===== src/rtl/fxp_divider_pkg.sv =====
// fxp_divider_pkg: shared fixed-point defaults and divider FSM encoding
package fxp_divider_pkg;

    localparam int DWIDTH_DEF = 16;
    localparam int FRAC_DEF   = 15;

    typedef enum logic [1:0] {IDLE, CALC, FIX, DONE} state_t;

endpackage


===== src/rtl/fxp_div_step.sv =====
// fxp_div_step: one combinational restoring-division step on unsigned magnitudes
module fxp_div_step #(
    parameter int DWIDTH = 16
) (
    input  logic [DWIDTH-1:0] rem_in,
    input  logic              bit_in,
    input  logic [DWIDTH-1:0] den,
    output logic [DWIDTH-1:0] rem_out,
    output logic              q_bit
);

    logic [DWIDTH:0]   sh;
    logic [DWIDTH-1:0] diff;

    // the remainder stays below den, so the difference always fits in DWIDTH bits
    assign sh      = {rem_in, bit_in};
    assign diff    = sh[DWIDTH-1:0] - den;
    assign q_bit   = sh >= {1'b0, den};
    assign rem_out = q_bit ? diff : sh[DWIDTH-1:0];

endmodule


===== src/rtl/fxp_divider.sv =====
// fxp_divider: sequential signed fixed-point divider, one quotient bit per clock
module fxp_divider
    import fxp_divider_pkg::*;
#(
    parameter int DWIDTH = DWIDTH_DEF,
    parameter int FRAC   = FRAC_DEF
) (
    input  logic              clk,
    input  logic              rst_n,
    input  logic              in_valid,
    output logic              in_ready,
    input  logic [DWIDTH-1:0] num,
    input  logic [DWIDTH-1:0] den,
    output logic              out_valid,
    input  logic              out_ready,
    output logic [DWIDTH-1:0] quot,
    output logic              sat,
    output logic              div0
);

    localparam int QW = DWIDTH + FRAC;
    localparam int CW = $clog2(QW + 1);
    localparam logic [QW-1:0]     POS_LIM = {{(FRAC + 1){1'b0}}, {(DWIDTH - 1){1'b1}}};
    localparam logic [QW-1:0]     NEG_LIM = POS_LIM + 1'b1;
    localparam logic [DWIDTH-1:0] Q_MAX   = {1'b0, {(DWIDTH - 1){1'b1}}};
    localparam logic [DWIDTH-1:0] Q_MIN   = {1'b1, {(DWIDTH - 1){1'b0}}};

    state_t            state, state_nx;
    logic              sign, num_neg, zero_den, q_bit, last, ovf;
    logic [DWIDTH-1:0] num_mag, den_mag_in, den_mag, rem, rem_nx, q_lo, res;
    logic [QW-1:0]     acc;
    logic [CW-1:0]     iter;

    assign in_ready   = rst_n && state == IDLE;
    assign num_mag    = num[DWIDTH-1] ? -num : num;
    assign den_mag_in = den[DWIDTH-1] ? -den : den;
    assign last       = iter == CW'(QW - 1);

    // acc holds the shifted dividend; quotient bits fill it from the bottom
    fxp_div_step #(.DWIDTH(DWIDTH)) u_step (
        .rem_in  (rem),
        .bit_in  (acc[QW-1]),
        .den     (den_mag),
        .rem_out (rem_nx),
        .q_bit   (q_bit)
    );

    assign q_lo = acc[DWIDTH-1:0];
    assign ovf  = acc > (sign ? NEG_LIM : POS_LIM);
    assign res  = zero_den ? (num_neg ? Q_MIN : Q_MAX) :
                  ovf      ? (sign ? Q_MIN : Q_MAX)    :
                  sign     ? -q_lo : q_lo;

    always_ff @(posedge clk or negedge rst_n) begin
        if (!rst_n) state <= IDLE;
        else        state <= state_nx;
    end

    always_comb begin
        state_nx = state;
        unique case (state)
            IDLE: if (in_valid) state_nx = (den == '0) ? FIX : CALC;
            CALC: if (last) state_nx = FIX;
            FIX:  state_nx = DONE;
            DONE: if (out_valid && out_ready) state_nx = IDLE;
        endcase
    end

    always_ff @(posedge clk or negedge rst_n) begin
        if (!rst_n) begin
            sign      <= 1'b0;
            num_neg   <= 1'b0;
            zero_den  <= 1'b0;
            den_mag   <= '0;
            rem       <= '0;
            acc       <= '0;
            iter      <= '0;
            quot      <= '0;
            sat       <= 1'b0;
            div0      <= 1'b0;
            out_valid <= 1'b0;
        end else begin
            out_valid <= state == DONE && !(out_valid && out_ready);
            if (state == IDLE && in_valid) begin
                sign     <= num[DWIDTH-1] ^ den[DWIDTH-1];
                num_neg  <= num[DWIDTH-1];
                zero_den <= den == '0;
                den_mag  <= den_mag_in;
                rem      <= '0;
                acc      <= QW'(num_mag) << FRAC;
                iter     <= '0;
            end
            if (state == CALC) begin
                rem  <= rem_nx;
                acc  <= {acc[QW-2:0], q_bit};
                iter <= iter + 1'b1;
            end
            if (state == FIX) begin
                quot <= res;
                sat  <= zero_den || ovf;
                div0 <= zero_den;
            end
        end
    end

endmodule


===== config.mk =====
export PLATFORM = asap7
export DESIGN_NAME = fxp_divider
export DESIGN_NICKNAME = d
export VERILOG_FILES = /design/src/rtl/fxp_divider_pkg.sv /design/src/rtl/fxp_div_step.sv /design/src/rtl/fxp_divider.sv
export SDC_FILE = /design/constraint.sdc
export NUM_CORES = 1
export LEC_CHECK = 0
export ABC_AREA = 1
export BUFFER_PORTS_ARGS = -buffer_cell BUFx2_ASAP7_75t_R
export CAP_MARGIN = 40
export CORE_UTILIZATION = 50
export CORNER = BC
export CTS_CLUSTER_DIAMETER = 30
export DETAILED_ROUTE_END_ITERATION = 10
export HOLD_SLACK_MARGIN = 6.0
export PLACE_DENSITY_LB_ADDON = 0.12
export SLEW_MARGIN = 5
export SYNTH_ARGS = -nofsm -noshare
export SYNTH_HDL_FRONTEND = slang
export SYNTH_HIERARCHICAL = 1
export SYNTH_MINIMUM_KEEP_SIZE = 0
export SYNTH_SLANG_ARGS = --single-unit

===== constraint.sdc =====
# times in ps, capacitances in fF
create_clock -name clk -period 340 [get_ports clk]
set_clock_uncertainty 15 [all_clocks]
set_input_delay 17 -clock clk [delete_from_list [all_inputs] [get_ports clk]]
set_output_delay 17 -clock clk [all_outputs]
set_load 0.5 [all_outputs]

==> results of run 1 <==
## synth_stat cells, types with 2 or more instances
| cell | number | share of area |
|---|---|---|
| NOR3x1 | 5 | 0.0070 |
| BUFx6f | 2 | 0.0026 |
| OR4x1 | 2 | 0.0018 |
| INVx2 | 4 | 0.0021 |
| BUFx2 | 30 | 0.019 |
| AND2x2 | 11 | 0.0085 |
| BUFx12f | 2 | 0.0046 |
| OAI21x1 | 76 | 0.078 |
| AOI21x1 | 68 | 0.070 |
| XNOR2x2 | 22 | 0.031 |
| OR2x2 | 2 | 0.0015 |
| NOR2x1 | 105 | 0.081 |
| AO21x1 | 48 | 0.037 |
| XOR2x2 | 59 | 0.083 |
| INVx3 | 2 | 0.0013 |
| DFFASRHQNx1 | 92 | 0.31 |
| AOI22x1 | 7 | 0.0090 |
| NAND2x1 | 82 | 0.063 |
| AND3x1 | 22 | 0.017 |
| NAND3x1 | 17 | 0.024 |
| AND4x1 | 3 | 0.0027 |
| OR5x1 | 4 | 0.0041 |
| NOR2x2 | 4 | 0.0051 |
| AO32x1 | 38 | 0.039 |
| OA211x2 | 2 | 0.0021 |
| BUFx4f | 3 | 0.0031 |
| INVx1 | 169 | 0.065 |
| AO221x1 | 8 | 0.010 |
| OA21x2 | 8 | 0.0072 |
## sequential cells by signal, indices dropped and copies added (netlist names)
signal     count
acc           31
den_mag       16
quot          16
rem           16
iter           5
state          2
div0           1
num_neg        1
out_valid      1
sat            1
sign           1
zero_den       1
## area by class of cell
type	count	share of cell area
clock inverters	5	0.00537
inverters	176	0.0591
clock buffers	11	0.00998
multi-input cells	599	0.507
well taps	110	0.0241
repair buffers	178	0.102
flip-flops and latches	92	0.262
tie cells	92	0.0303
## how the worst max path moves through the flow
| stage | startpoint | end | slack [ps] |
|---|---|---|---|
| 6_report | sign$_DFFE_PN0P_ | quot[11]$_DFFE_PN0P_ | 42 |
| 3_5_place_dp | den_mag[7]$_DFFE_PN0P_ | rem[15]$_DFFE_PN0P_ | 46 |
| 2_1_floorplan | den_mag[7]$_DFFE_PN0P_ | rem[15]$_DFFE_PN0P_ | 58 |
| 5_1_grt | den_mag[7]$_DFFE_PN0P_ | rem[15]$_DFFE_PN0P_ | 30 |
| 3_3_place_gp | den_mag[7]$_DFFE_PN0P_ | rem[15]$_DFFE_PN0P_ | 48 |
| 4_1_cts | den_mag[7]$_DFFE_PN0P_ | rem[15]$_DFFE_PN0P_ | 42 |
## placed cells by master (no fill, tap or decap), types with 2 or more instances in the layout
cell,n
AOI21x1,68
AO221x1,8
NAND2x1,82
OA211x2,2
AND3x1,22
BUFx2,162
AO21x1,48
NOR2x1,105
OR4x1,2
NOR3x1,5
BUFx4,9
DFFASRHQNx1,92
INVx1,169
INVx5,2
XOR2x2,59
NAND3x1,17
NOR2x2,4
AND4x1,3
OA21x2,8
INVx3,3
AOI22x1,7
AND2x2,11
INVx2,4
AO32x1,38
OR5x1,4
TIEHIx1,92
OR2x2,2
XNOR2x2,22
BUFx3,14
INVx4,2
OAI21x1,76
## critical path, stage by stage, from the launching register on
cell and delay (ps):
DFFASRHQNx1 72, INVx3 37, AND2x2 28, INVx1 9
NAND3x1 15, NOR2x2 14, NAND3x2 16, INVx4 8
NOR3x2 29, OAI21x1 14, AOI21x1 11
## metrics by stage
| step | total power [µW] | std cells | hold WS [ps] | cell area (µm²) | utilization |
|---|---|---|---|---|---|
| 2_1_floorplan | 3260 | 998 | -14.9 | 118 | - |
| 3_3_place_gp | 3470 | 1139 | 21.0 | 123 | 0.551 |
| 3_5_place_dp | 3480 | 1140 | 20.6 | 123 | 0.552 |
| 4_1_cts | 3790 | 1263 | 6.72 | 133 | 0.596 |
| 5_1_grt | 3940 | 1263 | 6.20 | 133 | 0.596 |
| 6_report | 3780 | 1263 | 8.21 | 133 | 0.596 |
## cell families after synthesis
group | after synthesis
and+or+nand+nor | 260
AOI/OAI and AO/OA | 255
buffers and inverters | 215
DFF | 92
xor gates and xnor gates | 83
adders and majority gates | 1
other | 1
## report_power, final
group / total [µW] / leakage [µW] / internal, µW / switching (µW)
combinational: 2760 / 0.0580 / 1210 / 1560
sequential: 752 / 0.0103 / 623 / 129
clock: 266 / 0.00146 / 109 / 158
total: 3780 / 0.0697 / 1940 / 1850
## repair_timing
action	CTS	global route
setup endpoints to repair	0	0
hold endpoints to repair	130	0
hold buffers	107	0
## metal layers
| metal | GRT usage | vias to the layer above |
|---|---|---|
| M1 | - | 3315 |
| M2 | 0.236 | 4691 |
| M3 | 0.191 | 293 |
| M4 | 0.0146 | 32 |
| M5 | 0.0202 | 0 |
| M6 | 0 | 0 |
| M7 | 0 | - |
==> out/metrics.yaml, run 1 <==
route:
  drt-initial-drc-count: 160
  dr_wl_m3_um: 1100
  vias: 8331
  wl_per_cell_um: 1.73
  routed.top_layer: "M5"
  wl_m2_um: 919
  drc: 0
  dr.pass1.iters: 4
  postRouteWirelength_um: 2190
  routed_via_density: 6.60
  postRouteAntennaNets: 0
  m4WireLength_um: 128
timing:
  finalCritPeriodShare: 0.876
  fin_crit_ps: 298
  drv_slew: 0
  tns_ps: 0
  tightest_slew_ps: 136
  setup_ws_ps: 42.3
  hold_violations: 0
  rsz0062_at_grt: "false"
  timing.fmax_mhz: 3360
  slew_headroom: 0.575
  setup_viol: 0
worst_hold_path:
  worstHoldEndpoint: "acc[24]$_DFFE_PN0P_"
  min_delay_path_depth: 5
  hp-class: "in2reg"
  min_from: "num[9]"
finish:
  seqCellArea_um2: 34.9
  multi_input_area_um2: 67.4
  fillers: 1238
  antenna-diode-count: 0
  fin_nets: 1185
  area_growth_pct: 16.9
  drive_gt1_frac: 0.271
pwr:
  power_density_nw_per_um2: 28400
  ir_drop_v: 0.00632
  power.leakage_uw: 0.0697
clock_tree:
  cts_tree: "done"
  clkTransAtPathRegs_ps: 22
  cts_htree_levels: 3
  clk_latency_ps: 51
  cts.path.max_buffers: 2
  post-cts-setup-buffers: 0
  cts_made_buffers: 9
  post_cts_resized: 0
  cts_root_buf: "BUFx4"
  cts_num_sinks: 92
floorplanning:
  die_w_um: 17.1
  core_um2: 223
  start_util: 0.510
  io_pins: 56
  die_h_um: 17.1
  dieArea_um2: 292
  rows: 55
setup_path:
  arrival_ps: 317
  cp-start-kind: "flip-flop"
  path_max_fanout: 15
  r2r.worst_path.cells: 10
  r2r_end: "quot[11]$_DFFE_PN0P_"
  r2r_slack_ps: 42
  crit_type: "reg2reg"
  reg2reg_from: "sign$_DFFE_PN0P_"
  required_ps: 359
  crit_path_end_kind: "flip-flop"
global_route:
  grt_use_total: 0.0950
  grt-ovfl-total: 0
  grt_pass1_wl_um: 3630
  grt_pass1_vias: 7762
  grt_max_degree: 49
yosys:
  ys_warn_count: 33
  synth_comb_area_leader: "compound AO/OA/AOI/OAI gates"
  syn_area_um2: 114
  synth_compound_area_frac: 0.252
  ys_async_sr_fraction: 1.00
  synthXorXnorAreaFrac: 0.117
  yosys_register_bits: 92
  ys_seq_area_frac: 0.307
  synthSimpleGateAreaFrac: 0.222
  syn_inst: 907
  synth_flop_cell: "DFFASRHQNx1"
  synth.distinct_cells: 39
  avgSynthCellArea_um2: 0.125
  synth_fa_ha_area_frac: 0.00179
run:
  max_cap_violations: 0
placed_design:
  place_ws_ps: 46.4
  io_buffer_count: 55
  dp_hpwl_um: 1580
  gp_congestion: 0.551
status:
  status: "completed"
(Power assumes the default switching activity.)
==> run 2: changes to the inputs <==
Clock period 340 ps to 380 ps, I/O delays scaled along.
==> out/metrics.yaml, run 2 (same netlist as run 1, synthesis figures left out) <==
clock_tree:
  clkTransAtPathRegs_ps: 21  # about the same
  cts_root_buf: "BUFx4"
  clk_latency_ps: 51  # about the same
  cts_made_buffers: 9  # unchanged
  cts_num_sinks: 92  # unchanged
  cts.path.max_buffers: 2  # unchanged
  post_cts_resized: 0  # unchanged
  post-cts-setup-buffers: 0  # unchanged
  holdBufCountCts: 98  # -8.4%
  cts_htree_levels: 3  # unchanged
  cts_tree: "done"
pwr:
  power.leakage_uw: 0.0690  # -1.1%
  ir_drop_v: 0.00594  # -6.0%
  p_int_uw: 1720  # -11%
  swShare: 0.488  # about the same
  clkPwrFrac: 0.068  # -0.002
  power_density_nw_per_um2: 25500  # -10%
  power.switching_uw: 1640  # -11%
  combPwrFrac: 0.730  # about the same
  seq_power_share: 0.201  # +0.002
floorplanning:
  die_h_um: 17.1  # unchanged
  dieArea_um2: 292  # unchanged
  core_um2: 223  # unchanged
  io_pins: 56  # unchanged
  start_util: 0.510  # unchanged
  rows: 55  # unchanged
  die_w_um: 17.1  # unchanged
setup_path:
  r2r_end: "quot[11]$_DFFE_PN0P_"
  arrival_ps: 337  # +20 ps
  crit_path_end_kind: "flip-flop"
  required_ps: 400  # +41 ps
  r2r_slack_ps: 63  # +21 ps
  r2r.worst_path.cells: 10  # unchanged
  cp-start-kind: "flip-flop"
  reg2reg_from: "sign$_DFFE_PN0P_"
  crit_type: "reg2reg"
  path_max_fanout: 17  # +2
route:
  m4WireLength_um: 154  # +20%
  drt-initial-drc-count: 181  # +13%
  vias: 8266  # -0.78%
  wl_m2_um: 919  # unchanged
  routed_via_density: 6.60  # about the same
  wl_per_cell_um: 1.77  # +2.1%
  dr.pass1.iters: 3  # -1
  routed.top_layer: "M5"
  dr_wl_m3_um: 1100  # about the same
  postRouteAntennaNets: 0  # unchanged
  postRouteWirelength_um: 2210  # +1.2%
  drc: 0  # unchanged
timing:
  rsz0062_at_grt: "false"
  tightest_slew_ps: 139  # +3.27 ps
  tns_ps: 0  # unchanged
  fin_crit_ps: 317  # +19.1 ps
  drv_slew: 0  # unchanged
  slew_headroom: 0.565  # -0.0102
  timing.fmax_mhz: 3160  # -6.0%
  setup_viol: 0  # unchanged
  setup_ws_ps: 63.2  # +20.9 ps
  finalCritPeriodShare: 0.834  # -0.0419
  hold_violations: 0  # unchanged
placed_design:
  dp_hpwl_um: 1590  # +0.82%
  io_buffer_count: 55  # unchanged
  place_ws_ps: 68.6  # +22.3 ps
  gp_congestion: 0.548  # -0.54%
finish:
  final_common_cell: "INVx1"
  seqCellArea_um2: 34.9  # unchanged
  drive_gt1_frac: 0.264  # -0.00703
  multi_input_area_um2: 67.4  # unchanged
  fin_nets: 1175  # -0.84%
  area_growth_pct: 16.0
  antenna-diode-count: 0  # unchanged
  fillers: 1241  # +0.24%
  top_register: "acc"
  layout_common_cells: "INVx1, BUFx2, NOR2x1"
  largest_reg_flops: 31  # unchanged
status:
  status: "completed"
global_route:
  grt-ovfl-total: 0  # unchanged
  grt_pass1_vias: 7597  # -2.1%
  grt_max_degree: 57  # +16%
  grt_pass1_wl_um: 3630  # about the same
  grt_use_total: 0.0960  # +0.00103
run:
  max_cap_violations: 0  # unchanged
worst_hold_path:
  min_delay_path_depth: 5  # unchanged
  min_from: "num[10]"
  hp-class: "in2reg"
  worstHoldEndpoint: "acc[25]$_DFFE_PN0P_"
-- run 2: cell types whose count changed in the layout (fill, tap and decap cells not counted), sizes merged --
cell	before	now
BUF	189	179
INV	180	179
-- run 2: through the flow --
step	utilization	hold WS, ps	cells	power, µW	instance area, µm²
floorplan	-	-12.9	998	2910	118
global placement	0.550	22.0	1137	3090	123
detailed placement	0.551	22.8	1138	3100	123
CTS	0.592	6.26	1251	3370	132
global route	0.592	6.18	1252	3500	132
finish	0.592	8.32	1252	3360	132
-- run 2: power groups by stage --
stage | Sequential (µW) | Combinational (µW) | Clock [µW]
6_report | 676 | 2460 | 230
5_1_grt | 686 | 2570 | 244
3_5_place_dp | 687 | 2420 | 0
2_1_floorplan | 665 | 2250 | 0
4_1_cts | 676 | 2460 | 233
3_3_place_gp | 686 | 2410 | 0
-- run 2: worst max-delay path by stage --
stage / slack [ps] / to / startpoint
finish: 63 / quot[11]$_DFFE_PN0P_ / sign$_DFFE_PN0P_
global placement: 73 / quot[15]$_DFFE_PN0P_ / sign$_DFFE_PN0P_
global route: 52 / quot[11]$_DFFE_PN0P_ / sign$_DFFE_PN0P_
CTS: 65 / quot[15]$_DFFE_PN0P_ / sign$_DFFE_PN0P_
floorplan: 98 / rem[15]$_DFFE_PN0P_ / den_mag[7]$_DFFE_PN0P_
detailed placement: 69 / quot[15]$_DFFE_PN0P_ / sign$_DFFE_PN0P_
-- run 2: area by class of cell --
cell class / count / share of cell area
multi-input combinational: 599 / 0.511
tie: 92 / 0.0305
tap: 110 / 0.0243
clock buffer: 11 / 0.0101
inverter: 176 / 0.0595
timing repair buffer: 168 / 0.0961
sequential: 92 / 0.264
clock inverter: 4 / 0.00442
-- run 2: per-layer routing --
metal,track usage,vias to the layer above
M1,-,3293
M2,0.233,4613
M3,0.195,327
M4,0.0188,33
M5,0.0199,0
M6,0,0
M7,0,-
-- run 2: worst max-delay path: stages, from the launching register on --
cell and delay, ps:
DFFASRHQNx1 78, INVx3 34, AOI21x1 16, INVx1 13, NAND2x1 18, NOR2x2 16, AOI21x1 11, OAI21x1 47
AOI21x1 22, OAI21x1 10, AOI21x1 11
==> run 3: changes to the inputs <==
Clock period 380 ps to 300 ps, I/O delays scaled along.
==> out/metrics.yaml, run 3 (same netlist as run 1, synthesis figures left out) <==
status:
  status: "completed"
timing:
  timing.fmax_mhz: 3480  # +10%
  setup_viol: 0  # unchanged
  finalCritPeriodShare: 0.957  # +0.123
  fin_crit_ps: 287  # -29.7 ps
  setup_ws_ps: 12.9  # -50.3 ps
  slew_headroom: 0.532  # -0.0331
  drv_slew: 0  # unchanged
  tns_ps: 0  # unchanged
  hold_violations: 0  # unchanged
  tightest_slew_ps: 150  # +10.6 ps
  rsz0062_at_grt: "false"
clock_tree:
  cts_tree: "done"
  cts_htree_levels: 3  # unchanged
  post-cts-setup-buffers: 0  # unchanged
  clkTransAtPathRegs_ps: 25  # +4 ps
  cts_made_buffers: 9  # unchanged
  holdBufCountCts: 120  # +22%
  post_cts_resized: 0  # unchanged
  clk_latency_ps: 51  # about the same
  cts_root_buf: "BUFx4"
  cts.path.max_buffers: 2  # unchanged
  cts_num_sinks: 92  # unchanged
route:
  m4WireLength_um: 160  # +3.9%
  postRouteAntennaNets: 0  # unchanged
  dr.pass1.iters: 4  # +1
  wl_per_cell_um: 1.70  # -3.6%
  vias: 8339  # +0.88%
  dr_wl_m3_um: 1080  # -1.4%
  drt-initial-drc-count: 238  # +31%
  routed_via_density: 6.51  # -1.3%
  postRouteWirelength_um: 2180  # -1.4%
  wl_m2_um: 902  # -1.8%
  drc: 0  # unchanged
finish:
  antenna-diode-count: 0  # unchanged
  final_common_cell: "BUFx2"
  fin_cells: 1280  # +2.2%
  post-route-cell-area_um2: 134  # +1.8%
  largest_reg_flops: 31  # unchanged
  drive_gt1_frac: 0.281  # +0.0176
  area_growth_pct: 18.1
  fin_nets: 1202  # +2.3%
  fillers: 1283  # +3.4%
  top_register: "acc"
  layout_common_cells: "BUFx2, INVx1, NOR2x1"
setup_path:
  crit_path_end_kind: "flip-flop"
  arrival_ps: 318  # -19 ps
  cp-start-kind: "flip-flop"
  reg2reg_from: "den_mag[7]$_DFFE_PN0P_"
  required_ps: 331  # -70 ps
  cp-startpoint: "den_mag[7]$_DFFE_PN0P_"
  path_max_fanout: 15  # -2
  crit_type: "reg2reg"
floorplanning:
  start_util: 0.510  # unchanged
  core_um2: 223  # unchanged
  io_pins: 56  # unchanged
  rows: 55  # unchanged
  die_h_um: 17.1  # unchanged
  dieArea_um2: 292  # unchanged
  die_w_um: 17.1  # unchanged
global_route:
  grt_pass1_vias: 7895  # +3.9%
  grt_use_total: 0.0953  # -0.000665
  grt_pass1_wl_um: 3650  # +0.61%
  grt_max_degree: 70  # +23%
  grt-ovfl-total: 0  # unchanged
placed_design:
  place_ws_ps: 21.0  # -47.6 ps
  placed_area_um2: 123  # +0.43%
  gp_congestion: 0.575  # +4.9%
  dp.cells: 1144  # +0.53%
  dp_hpwl_um: 1550  # -2.5%
  io_buffer_count: 55  # unchanged
pwr:
  ir_drop_v: 0.00939  # +58%
  power.leakage_uw: 0.0705  # +2.2%
  power_density_nw_per_um2: 32200  # +27%
worst_hold_path:
  hp-class: "in2async"
run:
  max_cap_violations: 0  # unchanged
==> run 3: layout make-up <==
type	instances	area (µm²)	share of cell area
Multi-Input combinational cell	599	67.4	0.502
Sequential cell	92	34.9	0.260
Inverter	176	7.86	0.0585
Tie cell	92	4.02	0.0300
Clock inverter	6	1.04	0.00771
Clock buffer	10	1.15	0.00857
Tap cell	110	3.21	0.0239
Timing Repair Buffer	195	14.7	0.110
==> run 3: routing by layer <==
metal,vias to the layer above,GRT usage
M5,2,0.0179
M6,0,0
M4,30,0.0153
M3,361,0.196
M2,4596,0.234
M1,3350,-
M7,-,0
==> run 3: worst max-delay path: stages (launching register included) <==
cell	delay, ps
DFFASRHQNx1	48
INVx1	25
XOR2x1	24
NOR2x1	26
NAND3x1	17
NOR2x1	14
OAI21x1	18
NAND2x2	18
BUFx6f	23
NAND2x1	14
OAI21x1	9
AO32x1	23
==> run 3: path summary, 6_finish.rpt <==
check	end	slack (ps)	depth (start not counted)
hold reg to reg	div0$_DFFE_PN0P_	25	1
hold / removal	rem[3]$_DFFE_PN0P_	4	5
setup / recovery	rem[1]$_DFFE_PN0P_	13	11
max in group asynchronous	acc[30]$_DFFE_PN0P_	207	6
min in group clk	zero_den$_DFFE_PN0P_	8	5
setup reg to reg	rem[1]$_DFFE_PN0P_	13	11
==> run 3: per-stage QoR <==
stage | hold WS (ps) | total power (µW) | util
finish | 3.58 | 4330 | 0.603
global route | 6.50 | 4510 | 0.603
CTS | 6.09 | 4340 | 0.603
detailed placement | 19.2 | 3970 | 0.554
global placement | 19.2 | 3960 | 0.554
floorplan | -16.9 | 3690 | -
==> run 3: power by group <==
| part | internal (µW) | total (µW) | switching [µW] |
|---|---|---|---|
| Combinational | 1400 | 3180 | 1780 |
| Clock | 112 | 300 | 188 |
| Sequential | 706 | 849 | 142 |
| Total | 2220 | 4330 | 2110 |
